$ cat src/rtl/run_detect_pkg.sv
// run_detect_pkg: shared types and constants for the run-length detector.
package run_detect_pkg;

  typedef enum logic [1:0] {
    IDLE  = 2'd0,
    COUNT = 2'd1,
    HIT   = 2'd2,
    HOLD  = 2'd3
  } run_state_t;

  localparam int MODE_ONCE  = 0;
  localparam int MODE_REARM = 1;

endpackage

$ cat src/rtl/run_detect_ch.sv
// run_detect_ch: one channel of the run-length detector.
// Optional hit counter is built only when RUN_DETECT_HITCNT_EN is defined.
//
//   state | meaning
//   IDLE  | no run in progress (last sample 0, or just out of reset)
//   COUNT | run in progress, fewer than RUN_LEN ones seen
//   HIT   | run just reached RUN_LEN ones; q is high
//   HOLD  | run already reported, waiting for a 0 (one-pulse mode only)
module run_detect_ch
  import run_detect_pkg::*;
#(
  parameter int RUN_LEN = 1,
  parameter int MODE    = MODE_ONCE,
  parameter int HCW     = 8
) (
  input  logic           clk,
  input  logic           reset,
  input  logic           i,
  output logic           q
`ifdef RUN_DETECT_HITCNT_EN
  ,
  input  logic           clr,
  output logic [HCW-1:0] hit_cnt
`endif
);

  localparam int CW = $clog2(RUN_LEN + 1);
  localparam logic [CW-1:0] LEN_C = CW'(RUN_LEN);

  run_state_t    state, state_n;
  logic [CW-1:0] cnt, cnt_n, cnt_inc;

  assign cnt_inc = cnt + CW'(1);

  // State and run counter registers.
  always_ff @(posedge clk or posedge reset) begin
    if (reset) begin
      state <= IDLE;
      cnt   <= '0;
    end else begin
      state <= state_n;
      cnt   <= cnt_n;
    end
  end

  // Next-state logic: any 0 ends the run; ones advance the count.
  always_comb begin
    state_n = state;
    cnt_n   = cnt;
    if (!i) begin
      state_n = IDLE;
      cnt_n   = '0;
    end else begin
      case (state)
        IDLE, COUNT: begin
          cnt_n   = cnt_inc;
          state_n = (cnt_inc == LEN_C) ? HIT : COUNT;
        end
        HIT: begin
          if (MODE == MODE_REARM) begin
            // The current 1 is the first sample of the next run.
            cnt_n   = CW'(1);
            state_n = (RUN_LEN == 1) ? HIT : COUNT;
          end else begin
            state_n = HOLD;
          end
        end
        HOLD:    state_n = HOLD;
        default: begin
          state_n = IDLE;
          cnt_n   = '0;
        end
      endcase
    end
  end

  // Moore output: pulse while in HIT.
  always_comb begin
    q = (state == HIT);
  end

`ifdef RUN_DETECT_HITCNT_EN
  logic [HCW-1:0] hcnt;

  // Saturating count of HIT entries; clear takes priority over a hit.
  always_ff @(posedge clk or posedge reset) begin
    if (reset) begin
      hcnt <= '0;
    end else if (clr) begin
      hcnt <= '0;
    end else if (state_n == HIT && hcnt != {HCW{1'b1}}) begin
      hcnt <= hcnt + HCW'(1);
    end
  end

  assign hit_cnt = hcnt;
`endif

endmodule

$ cat src/rtl/run_detect.sv
// run_detect: NCH independent run-length detectors.
// Define RUN_DETECT_HITCNT_EN to add clr and per-channel hit_cnt.
module run_detect
  import run_detect_pkg::*;
#(
  parameter int NCH     = 1,
  parameter int RUN_LEN = 1,
  parameter int MODE    = MODE_ONCE,
  parameter int HCW     = 8
) (
  input  logic               clk,
  input  logic               reset,
  input  logic [NCH-1:0]     i,
  output logic [NCH-1:0]     q
`ifdef RUN_DETECT_HITCNT_EN
  ,
  input  logic               clr,
  output logic [NCH*HCW-1:0] hit_cnt
`endif
);

  if (NCH < 1 || RUN_LEN < 1 || MODE < 0 || MODE > 1) begin : g_bad_param
    $error("run_detect: illegal parameters NCH=%0d RUN_LEN=%0d MODE=%0d", NCH, RUN_LEN, MODE);
  end

  for (genvar c = 0; c < NCH; c++) begin : g_ch
    run_detect_ch #(
      .RUN_LEN (RUN_LEN),
      .MODE    (MODE),
      .HCW     (HCW)
    ) u_ch (
      .clk     (clk),
      .reset   (reset),
      .i       (i[c]),
      .q       (q[c])
`ifdef RUN_DETECT_HITCNT_EN
      ,
      .clr     (clr),
      .hit_cnt (hit_cnt[c*HCW +: HCW])
`endif
    );
  end

endmodule
$ cat config.mk
export PLATFORM = asap7
export DESIGN_NAME = run_detect
export DESIGN_NICKNAME = d
export VERILOG_FILES = /design/src/rtl/run_detect_pkg.sv /design/src/rtl/run_detect_ch.sv /design/src/rtl/run_detect.sv
export SDC_FILE = /design/constraint.sdc
export NUM_CORES = 1
export LEC_CHECK = 0
export CAP_MARGIN = 40
export CORE_AREA = 1 1 5.1 5.3
export CORNER = TC
export CTS_CLUSTER_SIZE = 25
export DETAILED_ROUTE_END_ITERATION = 10
export DIE_AREA = 0 0 6.1 6.3
export DONT_BUFFER_PORTS = 1
export PLACE_DENSITY = 0.3
export SKIP_LAST_GASP = 1
export SLEW_MARGIN = 30
export SYNTH_ARGS = -nofsm -noshare
export SYNTH_HDL_FRONTEND = slang
export SYNTH_SLANG_ARGS = --single-unit
$ cat constraint.sdc
# times in ps, capacitances in fF
create_clock -name clk -period 160 [get_ports clk]
set_clock_uncertainty 20 [all_clocks]
set_input_delay 8 -clock clk [delete_from_list [all_inputs] [get_ports clk]]
set_output_delay 8 -clock clk [all_outputs]
set_load 0.5 [all_outputs]
==> results of run 1 <==
-- layout make-up --
class / instances / area, um2
clock buffer: 4 / 0.2916
inverter: 3 / 0.1312
fill: 91 / 12.54
timing repair buffer: 9 / 0.6853
tap: 30 / 0.8748
multi-input combinational: 5 / 0.6124
sequential: 3 / 1.137
tie: 3 / 0.1312
-- tightest hold or removal path: stages --
cell and delay [ps]:
BUFx2 15, BUFx2 17, BUFx2 17, INVx1 7, BUFx2 20
-- synthesized netlist by cell type, drive strengths merged --
cell type and count:
DFFASRHQN 3, INV 3, AND2 2, OA21 2, TIEHI 1, XNOR2 1
-- flip-flops by register name, indices dropped and copies added (netlist names) --
register and cells:
g_ch.u_ch.state 2, g_ch.u_ch.cnt 1
-- kinds of logic after synthesis --
family | count (synthesis) | synth area share
flip-flops | 3 | 0.5909
XOR/XNOR | 1 | 0.09091
buffers and inverters | 3 | 0.06818
other | 1 | 0.02273
AO/OA/AOI/OAI | 2 | 0.1061
AND/OR/NAND/NOR | 2 | 0.1212
-- power by group through the flow --
stage	Sequential [mW]	Clock, mW	Combinational (mW)
after floorplan	0.0228	0	0.00883
after global placement	0.0231	0	0.00935
after detailed placement	0.0231	0	0.00924
after CTS	0.0225	0.0368	0.0150
after global routing	0.0226	0.0384	0.0159
final	0.0224	0.0364	0.0150
-- metal layers --
layer / global-route usage / routed length, um / vias up
M3: 0.01546 / 11 / 7
M7: 0 / 0 / -
M2: 0.02987 / 14 / 79
M5: 0.009793 / 0 / 0
M1: - / - / 58
M4: 0.02638 / 6 / 2
M6: 0 / 0 / 0
-- per-stage QoR --
step	utilization	setup slack, ps	std cells	cell area [um2]	setup TNS, ps
after floorplan	-	9.431	14	2.012	0
after global placement	0.1760	6.833	44	2.887	0
after detailed placement	0.1760	6.882	44	2.887	0
after CTS	0.2356	0.2826	57	3.864	0
after global routing	0.2356	-4.806	57	3.864	-8.085
final	0.2356	0.7987	57	3.864	0
-- worst max-delay path by stage --
stage                          start               end  slack, ps  cells after the start
5_1_grt        g_ch[0].u_ch.state[1]                 q         -5                      2
4_1_cts        g_ch[0].u_ch.state[1]                 q        0.3                      2
2_1_floorplan       g_ch[0].u_ch.cnt  g_ch[0].u_ch.cnt          9                      2
3_3_place_gp        g_ch[0].u_ch.cnt  g_ch[0].u_ch.cnt          7                      2
6_report       g_ch[0].u_ch.state[1]  g_ch[0].u_ch.cnt        0.8                      3
3_5_place_dp        g_ch[0].u_ch.cnt  g_ch[0].u_ch.cnt          7                      2
-- repair_timing --
| item | in CTS | in global routing |
|---|---|---|
| setup buffers | 2 | 0 |
| hold buffers | 7 | 0 |
| hold endpoints to repair | 6 | 0 |
| setup endpoints to repair | 1 | 2 |
| cloned | 0 | 0 |
| pin swaps | 1 | 1 |
==> run summary, run 1 <==
Status = completed
Synth warnings = 1
Worst EP arrival = 157 ps
Syn Std Cell Area = 1.925 um2
Final Max Slew Viols = 0
Total GRT Usage = 0.01541
Ports = 4
CP Cell Sequence = BUFx3, XNOR2x1, AND2x4
Final setup viols = 0
Overall die height = 6.300 um
Via count = 146
RR Endpoint = g_ch[0].u_ch.cnt
Crit Path Class = reg -> reg
Family with the most delay on the worst path = flip-flops
Worst IR Drop VDD = 2.446 mV
Slew HR = 0.8793
Clock Tree Root = BUFx2
Post-synth top area share = 0.5909
Total gr overflow = 0
Htree depth = 1
Vias in the first global route = 146
CTS tree = built
Die area = 38.43 um2
Drt wl/cell = 0.5789 um
Post-DP HPWL = 21.50 um
R2R depth = 3
TritonCTS Buffers = 3
Total Power = 73.82 uW
Top post-synthesis cells by area = DFFASRHQNx1 (59%), OA21x2 (11%), XNOR2x1 (9.1%), AND2x4 (7.6%), INVx1 (6.8%)
Min Tclk post-route = 159.2 ps
1st-iter DRT viols = 2
Worst path slowest cell = DFFASRHQNx1
Clock latency on the worst-skew pair = 34 ps
CTS max path bufs = 2
Hold Vio Cnt, Final = 0
Transition time of the tightest slew-check pin = 38.63 ps
Pwr/cell area = 19110 nW/um2
Port Buffers = 0
Initial core utilization = 0.1174
DR DRC count = 0
Startpoint types = flip-flop
Average size of a mapped cell = 0.1604 um2
Routed Wire Length = 33 um
Area Growth Syn to Fin = 100.7%
Commonest non-fill, non-tap cells in the layout = BUFx2 (11), INVx1 (3), DFFASRHQNx1 (3), TIEHIx1 (3)
CP max FO = 2
Final Cycle Share = 0.9950
Fin nets = 31
Yosys reg bits = 3
Vias per cell = 2.561
FMAX = 6281 MHz
Largest net degree at the start of global routing = 4
Post-synthesis cell type count = 7
Seq/Total Area, Yosys = 0.5909
HP Class = in -> async
First-pass GRT wire length = 58 um
Pint = 55.13 uW
Clock Power Share = 0.493
Resized Gates After CTS = 0
Register clock-pin slew on the reported worst setup and hold paths = 10 ps
Logic pwr share = 0.203
R2R Setup Slk = 0.8 ps
Setup repair after global routing missed its margin = yes
Clock sink count = 3
Chip width = 6.100 um
Remaining antenna violation count after routing = 0
Core area = 16.40 um2
Inserted Diodes = 0
Leakage Power = 2.118 nW
# rows = 15
Post-synthesis cell count = 12
Endpoint class of the critical path = flip-flop
Worst Path Buf+Inv = 1
Final hold slack = 2.744 ps
Max Cap Viol = 0
RR Startpoint = g_ch[0].u_ch.state[1]
Seq pwr share = 0.304
Drt pass-1 iters = 2
Max incr delay on CP = 58 ps
Switch share = 0.2531
Psw = 18.68 uW
Commonest non-fill, non-tap cell in the layout = BUFx2
Fraction of layout cells with a size suffix above 1 = 0.6296
Post-synth top area cell = DFFASRHQNx1
Gp weighted congestion = 0.4578
Worst Path Required = 158 ps
Power figures use the tool's default switching activity.
==> inputs of run 2 (changes only) <==
==> constraint.sdc (replaced) <==
# times in ps, capacitances in fF
create_clock -name clk -period 160 [get_ports clk]
set_clock_uncertainty 20 [all_clocks]
set_input_delay 16 -clock clk [delete_from_list [all_inputs] [get_ports clk]]
set_output_delay 16 -clock clk [all_outputs]
set_load 0.5 [all_outputs]
==> run 2 against run 1 <==
Against the previous run:
- the flow now finishes with violations (setup timing)
- maximum frequency down 4.6%
- critical path depth down 1
- via count down 4.1%
- clock power about the same
- global-route usage about the same
- non-clock buffer count down 1
- final cell count down 1.8%
- largest cell class unchanged
==> run summary, run 2 (synthesized netlist as in run 1, its figures left out) <==
Slew HR = 0.8793
Port Buffers = 0
Max Cap Viol = 0
Pwr/cell area = 19350 nW/um2
Htree depth = 1
Clock Tree Root = BUFx2
First-pass GRT wire length = 58 um
CP max FO = 2
Worst Path Buf+Inv = 1
Via count = 140
1st-iter DRT viols = 2
Commonest non-fill, non-tap cell in the layout = BUFx2
Chip width = 6.100 um
Ports = 4
Area Growth Syn to Fin = 96.92%
Vias per cell = 2.500
# fillers = 89
Leakage Power = 2.050 nW
Status = finished with violations
Failing checks = setup timing
Layout Cells excl Fill = 56
Commonest non-fill, non-tap cells in the layout = BUFx2 (10), INVx1 (3), DFFASRHQNx1 (3), TIEHIx1 (3)
Worst IR Drop VDD = 2.448 mV
Initial core utilization = 0.1174
DR DRC count = 0
Fin nets = 30
Max reg flops = 2
Worst Hold Launch = i
Endpoint class of the critical path = output port
Clock Power Share = 0.496
Logic pwr share = 0.198
Transition time of the tightest slew-check pin = 38.62 ps
Worst path setup slack after routing = -6.897 ps
Worst Path Required = 124 ps
Inserted Diodes = 0
Resized Gates After CTS = 0
Top Registers = g_ch.u_ch.state: 2 flops, g_ch.u_ch.cnt: 1 flops
Fraction of layout cells with a size suffix above 1 = 0.6154
Drt wl/cell = 0.5714 um
Final Max Slew Viols = 0
RR Startpoint = g_ch[0].u_ch.state[1]
M2 wire length = 14 um
Max incr delay on CP = 59 ps
Fin util = 0.2311
Routed M3 length = 11 um
Vias in the first global route = 147
FMAX = 5992 MHz
TritonCTS Buffers = 3
Drt pass-1 iters = 2
Post-DP HPWL = 21.50 um
R2R Setup Slk = 1 ps
Sink of the worst hold path = g_ch[0].u_ch.state[1]
Final setup viols = 1
Total GRT Usage = 0.01560
Worst EP arrival = 131 ps
# rows = 15
Family with the most delay on the worst path = flip-flops
HP Class = in -> reg
Hold path depth = 3
Cell Count Post-Placement = 44
Min Tclk post-route = 166.9 ps
DR WL M4 = 6 um
Startpoint types = flip-flop
Gp weighted congestion = 0.4578
Register clock-pin slew on the reported worst setup and hold paths = 10 ps
Die area = 38.43 um2
Largest net degree at the start of global routing = 4
Clock latency on the worst-skew pair = 34 ps
Setup repair after global routing missed its margin = yes
Final Cycle Share = 1.043
Pint = 54.82 uW
Overall die height = 6.300 um
Clock sink count = 3
Core area = 16.40 um2
Switch share = 0.2526
Psw = 18.53 uW
Remaining antenna violation count after routing = 0
Routed Wire Length = 32 um
Most flops, register = g_ch.u_ch.state
Hold Vio Cnt, Final = 0
Total gr overflow = 0
CP Cell Sequence = INVx1, AND2x2
Crit Path Class = reg -> out
Worst path slowest cell = DFFASRHQNx1
CTS max path bufs = 2
CTS tree = built
RR Endpoint = g_ch[0].u_ch.cnt
R2R depth = 3
Final hold slack = 0.1131 ps
Total Power = 73.35 uW
Pre-CTS setup slack = 6.882 ps
Seq pwr share = 0.306
-- run 2: cell count changes in the layout (fill, tap and decap cells not counted) --
cell,change
BUFx2,-1
-- run 2: power groups by stage --
stage          Combinational (mW)  Sequential, mW  Clock (mW)
3_5_place_dp              0.00924          0.0231           0
5_1_grt                    0.0155          0.0226      0.0384
6_report                   0.0146          0.0224      0.0364
2_1_floorplan             0.00883          0.0228           0
4_1_cts                    0.0146          0.0225      0.0368
3_3_place_gp              0.00935          0.0231           0
-- run 2: timing repair --
action,CTS,global route
setup endpoints to repair,1,2
setup buffers,2,0
gates cloned,0,0
pin swaps,1,1
hold endpoints to repair,6,0
hold buffers,6,0
-- run 2: worst max-delay path by stage --
stage | from | endpoint | slack, ps | depth (start not counted)
floorplan | g_ch[0].u_ch.cnt | g_ch[0].u_ch.cnt | 9 | 2
global placement | g_ch[0].u_ch.cnt | g_ch[0].u_ch.cnt | 7 | 2
detailed placement | g_ch[0].u_ch.cnt | g_ch[0].u_ch.cnt | 7 | 2
CTS | g_ch[0].u_ch.state[1] | q | -8 | 2
global route | g_ch[0].u_ch.state[1] | q | -13 | 2
finish | g_ch[0].u_ch.state[1] | q | -7 | 2
-- run 2: final cells by class --
type                            count  area (um2)  share of cell area
Clock buffer                        4      0.2916             0.07692
Inverter                            3      0.1312             0.03462
Multi-Input combinational cell      5      0.6124              0.1615
Sequential cell                     3       1.137              0.3000
Tap cell                           30      0.8748              0.2308
Tie cell                            3      0.1312             0.03462
Timing Repair Buffer                8      0.6124              0.1615
-- run 2: layer usage --
metal  track usage  part of all wire  up-vias
M1               -                 -       56
M2         0.03090              0.44       75
M3         0.01546              0.34        7
M4         0.02638              0.19        2
M5        0.009793                 0        0
M6               0                 0        0
M7               0                 0        -
-- run 2: worst min-delay path, cell delays in order --
cell and delay (ps):
BUFx2 15, BUFx2 19, OA21x2 17
-- run 2: per-stage QoR --
step           setup TNS [ps]  instance area, um2
2_1_floorplan               0               2.012
3_3_place_gp                0               2.887
3_5_place_dp                0               2.887
4_1_cts                -7.717               3.791
5_1_grt                -16.08               3.791
6_report               -6.897               3.791
==> inputs of run 3 (changes only) <==
==> constraint.sdc (replaced) <==
# times in ps, capacitances in fF
create_clock -name clk -period 160 [get_ports clk]
set_clock_uncertainty 20 [all_clocks]
set_input_delay 16 -clock clk [delete_from_list [all_inputs] [get_ports clk]]
set_output_delay 16 -clock clk [all_outputs]
set_load 10 [all_outputs]
==> run 3 against run 2 <==
Against the previous run:
- the flow still finishes with violations (setup timing)
- utilization increased by 0.98 points
- die area unchanged
- sequential power increased by 2%
- combinational power increased by 36%
- total power increased by 7.7%
- flip-flop and latch count unchanged
==> run summary, run 3 (synthesized netlist as in run 1, its figures left out) <==
Status = finished with violations
Failing checks = setup timing
Area Growth Syn to Fin = 105.3%
Fin nets = 31
Die area = 38.43 um2
Worst Path Required = 124 ps
Port Buffers = 0
FMAX = 5619 MHz
Family with the most delay on the worst path = flip-flops
Clock sink count = 3
Core area = 16.40 um2
Final setup viols = 4
Ports = 4
M2 GRT Util = 0.02775
HP Class = in -> reg
Overall die height = 6.300 um
Inserted Diodes = 0
Commonest non-fill, non-tap cells in the layout = BUFx2 (10), DFFASRHQNx1 (3), TIEHIx1 (3), BUFx3 (3)
Final Cycle Share = 1.112
# fillers = 79
Largest net degree at the start of global routing = 4
Max incr delay on CP = 63 ps
Max Cap Viol = 0
Layout Cells excl Fill = 57
Fraction of layout cells with a size suffix above 1 = 0.6667
Pwr/cell area = 19990 nW/um2
Total Power = 79.00 uW
Initial core utilization = 0.1174
Drt pass-1 iters = 1
Cell Count Post-Placement = 44
Crit Path Class = reg -> out
Worst path slowest cell = DFFASRHQNx1
Post-DP HPWL = 21.20 um
Total gr overflow = 0
Via count = 149
Clock latency on the worst-skew pair = 34 ps
Worst IR Drop VDD = 4.077 mV
Worst Path Buf+Inv = 1
Hold Vio Cnt, Final = 0
Min Tclk post-route = 178.0 ps
Register clock-pin slew on the reported worst setup and hold paths = 10 ps
Endpoint class of the critical path = output port
Pre-CTS setup slack = 1.186 ps
Startpoint types = flip-flop
Drt wl/cell = 0.5263 um
Top Registers = g_ch.u_ch.state: 2 flops, g_ch.u_ch.cnt: 1 flops
Most Crowded Layer GR = M2
Gp weighted congestion = 0.4671
Transition time of the tightest slew-check pin = 39.18 ps
DR DRC count = 0
Slew HR = 0.8776
CP Cell Sequence = INVx2, AND2x4
CP max FO = 2
Routed Wire Length = 30 um
GRT M3 Usage = 0.01953
Final Max Slew Viols = 0
Vias in the first global route = 158
CTS max path bufs = 2
Most flops, register = g_ch.u_ch.state
Clock Tree Root = BUFx2
# rows = 15
Remaining antenna violation count after routing = 0
First-pass GRT wire length = 59 um
Worst EP arrival = 142 ps
Setup repair after global routing missed its margin = yes
R2R Setup Slk = -9 ps
Chip width = 6.100 um
Vias per cell = 2.614
Global routing usage on M4 = 0.02179
1st-iter DRT viols = 0
Fin util = 0.2409
Htree depth = 1
Commonest non-fill, non-tap cell in the layout = BUFx2
Total GRT Usage = 0.01405
TritonCTS Buffers = 3
Worst path setup slack after routing = -17.98 ps
Leakage Power = 2.266 nW
CTS tree = built
Max reg flops = 2
-- run 3: cell count changes in the layout (fill, tap and decap cells not counted), sizes merged --
cell / before / now
BUF: 12 / 13
-- run 3: worst reg2reg max path: stages, from the launching register on --
cell and delay, ps:
DFFASRHQNx1 63, INVx2 15, BUFx3 18, BUFx3 16, OA21x2 20
-- run 3: power breakdown --
| part | total [mW] | internal (mW) | leakage, nW | switching, mW |
|---|---|---|---|---|
| Sequential | 0.0228 | 0.0205 | 0.503 | 0.00222 |
| Clock | 0.0364 | 0.0249 | 0.273 | 0.0115 |
| Combinational | 0.0199 | 0.0111 | 1.49 | 0.00882 |
| Total | 0.0790 | 0.0565 | 2.27 | 0.0225 |
-- run 3: cell type report --
class	instances	area (um2)	area share
inverters	3	0.1458	0.03690
clock buffers	4	0.2916	0.07380
tie cells	3	0.1312	0.03321
well taps	30	0.8748	0.2214
flip-flops and latches	3	1.137	0.2878
repair buffers	9	0.6998	0.1771
multi-input cells	5	0.6707	0.1697
-- run 3: what timing repair did --
action,4_1_cts,5_1_grt
endpoints found under the setup margin,1,2
endpoints found under the hold margin,6,0
setup buffers,2,1
hold buffers,6,0
pin swaps,1,1
gates resized for setup,1,0
-- run 3: worst paths after layout --
kind                                       startpoint                    end  cells past startpoint
worst max-delay path            g_ch[0].u_ch.state[1]                      q                      2
worst min register to register       g_ch[0].u_ch.cnt  g_ch[0].u_ch.state[1]                      1
worst max register to register  g_ch[0].u_ch.state[1]  g_ch[0].u_ch.state[0]                      4
max in group asynchronous                       reset  g_ch[0].u_ch.state[0]                      5
min in group asynchronous                       reset  g_ch[0].u_ch.state[1]                      5
worst min-delay path                                i  g_ch[0].u_ch.state[1]                      3
-- run 3: metrics by stage --
step	hold slack, ps	cell area (um2)	TNS (ps)
finish	0.6495	3.951	-38.73
global route	0.3442	3.951	-55.33
CTS	1.155	3.864	-22.61
detailed placement	-17.09	2.945	0
global placement	-16.70	2.945	0
floorplan	-18.46	2.070	0
-- run 3: metal layers --
metal	share of wire	wire, um
M7	0	0
M2	0.47	14
M5	0	0
M6	0	0
M3	0.30	9
M4	0.20	6
